[config.mk]
export PLATFORM = ihp-sg13g2
export DESIGN_NAME = rv_divider_flat
export DESIGN_NICKNAME = d
export VERILOG_FILES = /design/src/rtl/rv_div_pkg.sv /design/src/rtl/rv_divider_if.sv /design/src/rtl/rv_div_step.sv /design/src/rtl/rv_divider.sv /design/src/flat_wrapper.sv
export SDC_FILE = /design/constraint.sdc
export NUM_CORES = 1
export LEC_CHECK = 0
export BUFFER_PORTS_ARGS = -buffer_cell sg13g2_buf_2
export CAP_MARGIN = 5
export CORE_MARGIN = 24
export CORE_UTILIZATION = 26
export DETAILED_ROUTE_END_ITERATION = 16
export PLACE_DENSITY = 0.4
export SYNTH_ARGS = -nofsm -noshare
export SYNTH_HDL_FRONTEND = slang
export SYNTH_SLANG_ARGS = --single-unit
export TNS_END_PERCENT = 10
[constraint.sdc]
create_clock -name clk_i -period 2.5 [get_ports clk_i]
set_clock_uncertainty 0.2 [all_clocks]
set_input_delay 0 -clock clk_i [delete_from_list [all_inputs] [get_ports clk_i]]
set_output_delay 0 -clock clk_i [all_outputs]
set_load 0.005 [all_outputs]
[src/rtl/rv_div_pkg.sv]
// Shared types and elaboration helpers for the rv_divider integer divide unit.
package rv_div_pkg;

    typedef enum logic [1:0] {
        ST_IDLE = 2'd0,
        ST_CALC = 2'd1,
        ST_FIX  = 2'd2,
        ST_DONE = 2'd3
    } div_state_e;

    localparam int DEF_XLEN       = 32;
    localparam int DEF_RADIX_BITS = 1;

    // Cycles from the accept cycle to the we_o cycle on the constant-time path.
    function automatic int latency(input int xlen, input int radix_bits);
        return xlen / radix_bits + 2;
    endfunction

    function automatic bit params_ok(input int xlen, input int radix_bits);
        bit xlen_ok;
        bit radix_ok;
        xlen_ok  = (xlen == 16) || (xlen == 32) || (xlen == 64);
        radix_ok = (radix_bits == 1) || (radix_bits == 2) || (radix_bits == 4);
        return xlen_ok && radix_ok && ((xlen % radix_bits) == 0);
    endfunction

endpackage

[src/rtl/rv_divider_if.sv]
// Command/result handshake between the issue pipeline and rv_divider.
interface rv_divider_if #(
    parameter int XLEN = 32
);
    logic            valid_i;
    logic            cmd_div_i;
    logic            cmd_signed_i;
    logic            cmd_div_mod_i;
    logic            kill_i;
    logic [XLEN-1:0] op1_i;
    logic [XLEN-1:0] op2_i;
    logic [XLEN-1:0] result_o;
    logic            we_o;
    logic            busy_o;
    logic            wait_o;

    modport slave (
        input  valid_i, cmd_div_i, cmd_signed_i, cmd_div_mod_i, kill_i, op1_i, op2_i,
        output result_o, we_o, busy_o, wait_o
    );

    modport master (
        output valid_i, cmd_div_i, cmd_signed_i, cmd_div_mod_i, kill_i, op1_i, op2_i,
        input  result_o, we_o, busy_o, wait_o
    );
endinterface

[src/rtl/rv_div_step.sv]
// One combinational restoring-division step: shift in a dividend bit, trial subtract.
module rv_div_step #(
    parameter int XLEN = 32
) (
    input  logic [XLEN:0]   rem_i,
    input  logic            dvd_msb_i,
    input  logic [XLEN-1:0] dvs_i,
    output logic [XLEN:0]   rem_o,
    output logic            q_o
);
    logic [XLEN+1:0] rem_sh;

    assign rem_sh = {rem_i, dvd_msb_i};
    assign q_o    = (rem_sh >= {2'b00, dvs_i});
    assign rem_o  = q_o ? (rem_sh[XLEN:0] - {1'b0, dvs_i}) : rem_sh[XLEN:0];

endmodule

[src/rtl/rv_divider.sv]
// Multi-cycle RISC-V DIV/DIVU/REM/REMU unit, RADIX_BITS quotient bits per cycle.
// Build option RV_DIV_EARLY_OUT_EN: trivial cases bypass CALC/FIX (IDLE -> DONE).
//
// state | meaning
// IDLE  | waiting for a request; accepts when request & ~kill
// CALC  | RADIX_BITS restoring steps per cycle, N cycles total
// FIX   | quotient/remainder select and sign correction into result_q
// DONE  | we_o strobe for one cycle, result_o valid
module rv_divider
    import rv_div_pkg::*;
#(
    parameter int XLEN       = DEF_XLEN,
    parameter int RADIX_BITS = DEF_RADIX_BITS
) (
    input  logic         clk_i,
    input  logic         rst_i,
    rv_divider_if.slave  div_if
);
    localparam int N     = XLEN / RADIX_BITS;
    localparam int CNT_W = $clog2(N + 1);
    localparam logic [XLEN-1:0] MIN_NEG = {1'b1, {(XLEN-1){1'b0}}};

    if (!params_ok(XLEN, RADIX_BITS)) begin : g_bad_params
        $error("rv_divider: unsupported XLEN/RADIX_BITS combination");
    end

    div_state_e      state_q, state_d;
    logic [XLEN:0]   rem_q, rem_d;
    logic [XLEN-1:0] quo_q, quo_d;
    logic [XLEN-1:0] dvs_q, dvs_d;
    logic [XLEN-1:0] result_q, result_d;
    logic [CNT_W-1:0] cnt_q, cnt_d;
    logic            neg_q, neg_d;
    logic            rneg_q, rneg_d;
    logic            mod_q, mod_d;
    logic            forced_q, forced_d;

    logic            request;
    logic            accept;
    logic            sign1;
    logic            sign2;
    logic [XLEN-1:0] mag1;
    logic [XLEN-1:0] mag2;
    logic            div_zero;
    logic            ovf;
    logic            special;
    logic            early;
    logic [XLEN-1:0] forced_res;
    logic [XLEN-1:0] quo_fix;
    logic [XLEN-1:0] rem_fix;

    logic [XLEN:0]         rem_chain [RADIX_BITS+1];
    logic [RADIX_BITS-1:0] q_bits;

    assign request = div_if.valid_i & div_if.cmd_div_i;
    assign accept  = request & ~div_if.kill_i & (state_q == ST_IDLE);

    assign div_if.wait_o   = accept;
    assign div_if.busy_o   = (state_q != ST_IDLE);
    assign div_if.we_o     = (state_q == ST_DONE) & ~div_if.kill_i;
    assign div_if.result_o = div_if.we_o ? result_q : '0;

    // Magnitudes are unsigned, so |-2^(XLEN-1)| is representable without overflow.
    assign sign1    = div_if.cmd_signed_i & div_if.op1_i[XLEN-1];
    assign sign2    = div_if.cmd_signed_i & div_if.op2_i[XLEN-1];
    assign mag1     = sign1 ? (~div_if.op1_i + 1'b1) : div_if.op1_i;
    assign mag2     = sign2 ? (~div_if.op2_i + 1'b1) : div_if.op2_i;
    assign div_zero = (div_if.op2_i == '0);
    assign ovf      = div_if.cmd_signed_i & (div_if.op1_i == MIN_NEG) & (div_if.op2_i == '1);

`ifdef RV_DIV_EARLY_OUT_EN
    logic small;
    assign small   = (mag1 < mag2);
    assign special = div_zero | ovf | small;
    assign early   = special;
`else
    assign special = div_zero | ovf;
    assign early   = 1'b0;
`endif

    always_comb begin
        forced_res = '0;
        if (div_zero) begin
            forced_res = div_if.cmd_div_mod_i ? div_if.op1_i : '1;
        end else if (ovf) begin
            forced_res = div_if.cmd_div_mod_i ? '0 : div_if.op1_i;
        end
`ifdef RV_DIV_EARLY_OUT_EN
        else if (small) begin
            forced_res = div_if.cmd_div_mod_i ? div_if.op1_i : '0;
        end
`endif
    end

    assign rem_chain[0] = rem_q;

    for (genvar j = 0; j < RADIX_BITS; j++) begin : g_step
        rv_div_step #(.XLEN(XLEN)) u_step (
            .rem_i     (rem_chain[j]),
            .dvd_msb_i (quo_q[XLEN-1-j]),
            .dvs_i     (dvs_q),
            .rem_o     (rem_chain[j+1]),
            .q_o       (q_bits[RADIX_BITS-1-j])
        );
    end

    assign quo_fix = neg_q  ? (~quo_q + 1'b1) : quo_q;
    assign rem_fix = rneg_q ? (~rem_q[XLEN-1:0] + 1'b1) : rem_q[XLEN-1:0];

    always_comb begin
        state_d  = state_q;
        rem_d    = rem_q;
        quo_d    = quo_q;
        dvs_d    = dvs_q;
        cnt_d    = cnt_q;
        neg_d    = neg_q;
        rneg_d   = rneg_q;
        mod_d    = mod_q;
        forced_d = forced_q;
        result_d = result_q;

        case (state_q)
            ST_IDLE: begin
                if (accept) begin
                    rem_d    = '0;
                    quo_d    = mag1;
                    dvs_d    = mag2;
                    cnt_d    = CNT_W'(N);
                    neg_d    = sign1 ^ sign2;
                    rneg_d   = sign1;
                    mod_d    = div_if.cmd_div_mod_i;
                    forced_d = special;
                    result_d = forced_res;
                    state_d  = early ? ST_DONE : ST_CALC;
                end
            end
            ST_CALC: begin
                // Dividend bits leave at the top of quo_q while quotient bits enter at the bottom.
                rem_d = rem_chain[RADIX_BITS];
                quo_d = {quo_q[XLEN-RADIX_BITS-1:0], q_bits};
                cnt_d = cnt_q - 1'b1;
                if (cnt_q == CNT_W'(1)) begin
                    state_d = ST_FIX;
                end
            end
            ST_FIX: begin
                if (!forced_q) begin
                    result_d = mod_q ? rem_fix : quo_fix;
                end
                state_d = ST_DONE;
            end
            ST_DONE: begin
                state_d = ST_IDLE;
            end
            default: begin
                state_d = ST_IDLE;
            end
        endcase

        if (div_if.kill_i && (state_q != ST_IDLE)) begin
            state_d = ST_IDLE;
        end
    end

    always_ff @(posedge clk_i or negedge rst_i) begin
        if (!rst_i) begin
            state_q  <= ST_IDLE;
            rem_q    <= '0;
            quo_q    <= '0;
            dvs_q    <= '0;
            cnt_q    <= '0;
            neg_q    <= 1'b0;
            rneg_q   <= 1'b0;
            mod_q    <= 1'b0;
            forced_q <= 1'b0;
            result_q <= '0;
        end else begin
            state_q  <= state_d;
            rem_q    <= rem_d;
            quo_q    <= quo_d;
            dvs_q    <= dvs_d;
            cnt_q    <= cnt_d;
            neg_q    <= neg_d;
            rneg_q   <= rneg_d;
            mod_q    <= mod_d;
            forced_q <= forced_d;
            result_q <= result_d;
        end
    end

endmodule

[src/flat_wrapper.sv]
// flat-port wrapper written by rule: the top's interface ports become plain ports
module rv_divider_flat import rv_div_pkg::*;
#(
    parameter int XLEN       = DEF_XLEN,
    parameter int RADIX_BITS = DEF_RADIX_BITS
)
  (clk_i, rst_i, div_if_valid_i, div_if_cmd_div_i, div_if_cmd_signed_i, div_if_cmd_div_mod_i, div_if_kill_i, div_if_op1_i, div_if_op2_i, div_if_result_o, div_if_we_o, div_if_busy_o, div_if_wait_o);
  rv_divider_if #(.XLEN(XLEN)) div_if_i ();
  input  logic clk_i;
  input  logic rst_i;
  input wire logic [$bits(div_if_i.valid_i)-1:0] div_if_valid_i;
  input wire logic [$bits(div_if_i.cmd_div_i)-1:0] div_if_cmd_div_i;
  input wire logic [$bits(div_if_i.cmd_signed_i)-1:0] div_if_cmd_signed_i;
  input wire logic [$bits(div_if_i.cmd_div_mod_i)-1:0] div_if_cmd_div_mod_i;
  input wire logic [$bits(div_if_i.kill_i)-1:0] div_if_kill_i;
  input wire logic [$bits(div_if_i.op1_i)-1:0] div_if_op1_i;
  input wire logic [$bits(div_if_i.op2_i)-1:0] div_if_op2_i;
  output wire logic [$bits(div_if_i.result_o)-1:0] div_if_result_o;
  output wire logic [$bits(div_if_i.we_o)-1:0] div_if_we_o;
  output wire logic [$bits(div_if_i.busy_o)-1:0] div_if_busy_o;
  output wire logic [$bits(div_if_i.wait_o)-1:0] div_if_wait_o;
  assign div_if_i.valid_i = div_if_valid_i;
  assign div_if_i.cmd_div_i = div_if_cmd_div_i;
  assign div_if_i.cmd_signed_i = div_if_cmd_signed_i;
  assign div_if_i.cmd_div_mod_i = div_if_cmd_div_mod_i;
  assign div_if_i.kill_i = div_if_kill_i;
  assign div_if_i.op1_i = div_if_op1_i;
  assign div_if_i.op2_i = div_if_op2_i;
  assign div_if_result_o = div_if_i.result_o;
  assign div_if_we_o = div_if_i.we_o;
  assign div_if_busy_o = div_if_i.busy_o;
  assign div_if_wait_o = div_if_i.wait_o;
  rv_divider #(.XLEN(XLEN), .RADIX_BITS(RADIX_BITS)) u_core (.clk_i(clk_i), .rst_i(rst_i), .div_if(div_if_i));
endmodule
==> out/metrics.cfg <==
[placed_design]
dpl_cell_area_mm2=0.02171
io_buffers=105
post-place-ws_ns=0.08753
dp_hpwl_um=44710
gp_congestion=0.5134

[routing]
wl_metal2_um=27370
route.vias.total=11400
drc_errors=0
drt_wl_total_um=55850
ant_nets=0
viasPerCell=6.090
drtIter0Drc=526
wl_metal3_um=27700
wl_metal4_um=782
wire_per_inst_um=29.84
drt_first_pass_iters=4

[timing]
hold_violations=0
period_minus_slack_ns=2.420
tightest_slew_ns=0.4059
rsz0062_at_grt=yes
post-route-period-util_pct=96.79
worst_slack_ns=0.08035
clock.fmax_ghz=0.4133
drv_fanout=1
finalHoldWorstSlack_ns=0.02745
relSlewSlack_pct=83.81
setup_violations=0
slew_viol_final=0

[min_path]
hold_class=input pin to async pin

[cells_and_area]
syn_to_final_growth_pct=26.66
fillerInstances=5205
final_nets=1932
insertedDiodeCount=0
layout-drive-gt1-share_pct=10.20
final_util_pct=33.48
fin_area_mm2=0.02585

[clocking]
clock_path_buffers=3
h-tree-depth=5
clock_sinks=141
clock-root-buffer=buf_16
clk_pin_slew_ns=0.02
cts_made_buffers=49
tritoncts=done
clock_latency_ns=0.30

[synth]
synth_seq_cells=141
yosysWarningCount=1
synthTopCellsByArea=dfrbpq_1, o21ai_1, xnor2_1, nand2_1, buf_1
yosysTopAreaCell=dfrbpq_1
ys_seq_area_share_pct=33.85
synth.distinct_cells=32
synthCells=1539
synth_top_area_share_pct=33.85
syn_avg_cell_area_um2=13.26
synth_nets=1610
synth_flop_cell=dfrbpq_1
syn_area_mm2=0.02041

[critical_path]
cp-start-kind=input pin
worstSetupPathType=input pin to flip-flop
required_ns=2.47
crit_path_end_kind=flip-flop
crit_arrival_ns=2.39
worstPathMaxFanout=5

[grt]
antenna_found_initial=0
first_global_vias=12090
track_usage_pct=6.856
grt_max_degree=17
grt_first_pass_wirelength_um=85460
grt_overflow_total=0

[power]
power_mw=12.37
p_leak_nw=3351
p_per_area_mw_per_mm2=478.5
peakVddDrop_mv=9.656

[run]
max-cap-violations=0

[floorplanning]
start_util_pct=26.43
core_area_mm2=0.07722
die_x_um=328.2
n_tap_cell=0
ios=106
die_h_um=328.2
rows=73
dieArea_mm2=0.1077

[status]
status=complete, but fails checks
violations=max-fanout violations

-- sequential cells by signal (all words and copies together), names as in the netlist, 2 cells and up --
| name | flops |
|---|---|
| u_core.cnt_q | 6 |
| u_core.rem_q | 33 |
| u_core.state_q | 2 |
| u_core.result_q | 32 |
| u_core.dvs_q | 32 |
| u_core.quo_q | 32 |
-- layout make-up --
| cell class | instances | area, µm² | share of cell area [%] |
|---|---|---|---|
| sequential | 141 | 6907 | 26.72 |
| inverter | 64 | 348.4 | 1.348 |
| timing repair buffer | 415 | 4238 | 16.40 |
| clock buffer | 49 | 2223 | 8.598 |
| multi-input combinational | 1190 | 12060 | 46.66 |
| clock inverter | 13 | 70.76 | 0.2737 |
-- per-stage QoR --
step                      setup TNS [ns]  instances
after floorplan                        0       1539
after global placement                 0       1693
after detailed placement               0       1693
after CTS                              0       1860
after global routing            -0.05628       1872
final                                  0       1872
-- per-layer routing --
layer | global-route usage, % | share of wire, %
Metal5 | 0 | 0
Metal4 | 0 | 1.4
Metal2 | 15.31 | 49
Metal3 | 12.35 | 50
-- path summary, 6_finish.rpt --
path | slack [ns] | depth (start not counted) | to | startpoint
max in group asynchronous | 1.46 | 4 | u_core.result_q[20] | rst_i
worst min register to register | 0.08 | 2 | u_core.result_q[17] | u_core.result_q[17]
worst max-delay path | 0.08 | 13 | u_core.dvs_q[30] | div_if_op2_i[1]
min in group clk_i | 0.03 | 6 | u_core.quo_q[3] | div_if_op1_i[2]
worst min-delay path | 0.03 | 2 | u_core.quo_q[22] | rst_i
worst max register to register | 0.16 | 13 | u_core.rem_q[29] | u_core.rem_q[7]
-- power breakdown --
group | switching, mW | internal [mW] | total, mW
registers | 0.458 | 3.90 | 4.36
logic | 2.28 | 1.84 | 4.12
clock network | 1.03 | 2.85 | 3.89
-- cells in the final DEF (no fill, tap or decap), drive strengths merged --
cell and n:
or3 13, nand2 194, and4 5, a21o 16
inv 77, nand4 24, buf 359, a21oi 61
nand3b 10, or2 22, xor2 48, dlygate4sd3 105
nor3 54, xnor2 127, and2 38, and3 4
nor4 24, a221oi 30, nor2 92, or4 19
nand3 26, dfrbpq 141, o21ai 206, nor2b 32
a22oi 67, nand2b 74, mux2 4
-- worst max-delay path: stages --
cell	delay (ns)
dlygate4sd3_1	0.36
buf_2	0.11
nor4_2	0.19
and4_1	0.19
nand4_1	0.14
nor4_2	0.23
nand2_2	0.10
or3_2	0.25
buf_2	0.15
o21ai_1	0.12
xor2_1	0.13
dlygate4sd3_1	0.39
o21ai_1	0.05
-- cell families after synthesis --
kind of cell | synth area share [%]
and+or+nand+nor | 27.55
AOI/OAI and AO/OA | 18.59
buffers and inverters | 7.202
xor gates and xnor gates | 12.45
DFF | 33.85
muxes | 0.3557
-- cell usage after synthesis, types with 10 or more instances --
| cell | count |
|---|---|
| a21o_1 | 16 |
| a21oi_1 | 60 |
| a221oi_1 | 30 |
| a22oi_1 | 67 |
| and2_1 | 38 |
| buf_1 | 127 |
| buf_2 | 12 |
| dfrbpq_1 | 141 |
| inv_1 | 64 |
| nand2_1 | 193 |
| nand2b_1 | 74 |
| nand3_1 | 26 |
| nand3b_1 | 10 |
| nand4_1 | 24 |
| nor2_1 | 92 |
| nor2b_1 | 32 |
| nor3_1 | 54 |
| nor4_1 | 15 |
| o21ai_1 | 206 |
| or2_1 | 22 |
| or3_1 | 13 |
| or4_1 | 19 |
| xnor2_1 | 127 |
| xor2_1 | 48 |
-- what timing repair did --
item                                    CTS  global route
hold endpoints to repair                101             0
setup buffers                             0            12
hold buffers                            105             0
endpoints found under the setup margin    0            47
gates resized for setup                   0             8
(Power assumes the default switching activity.)
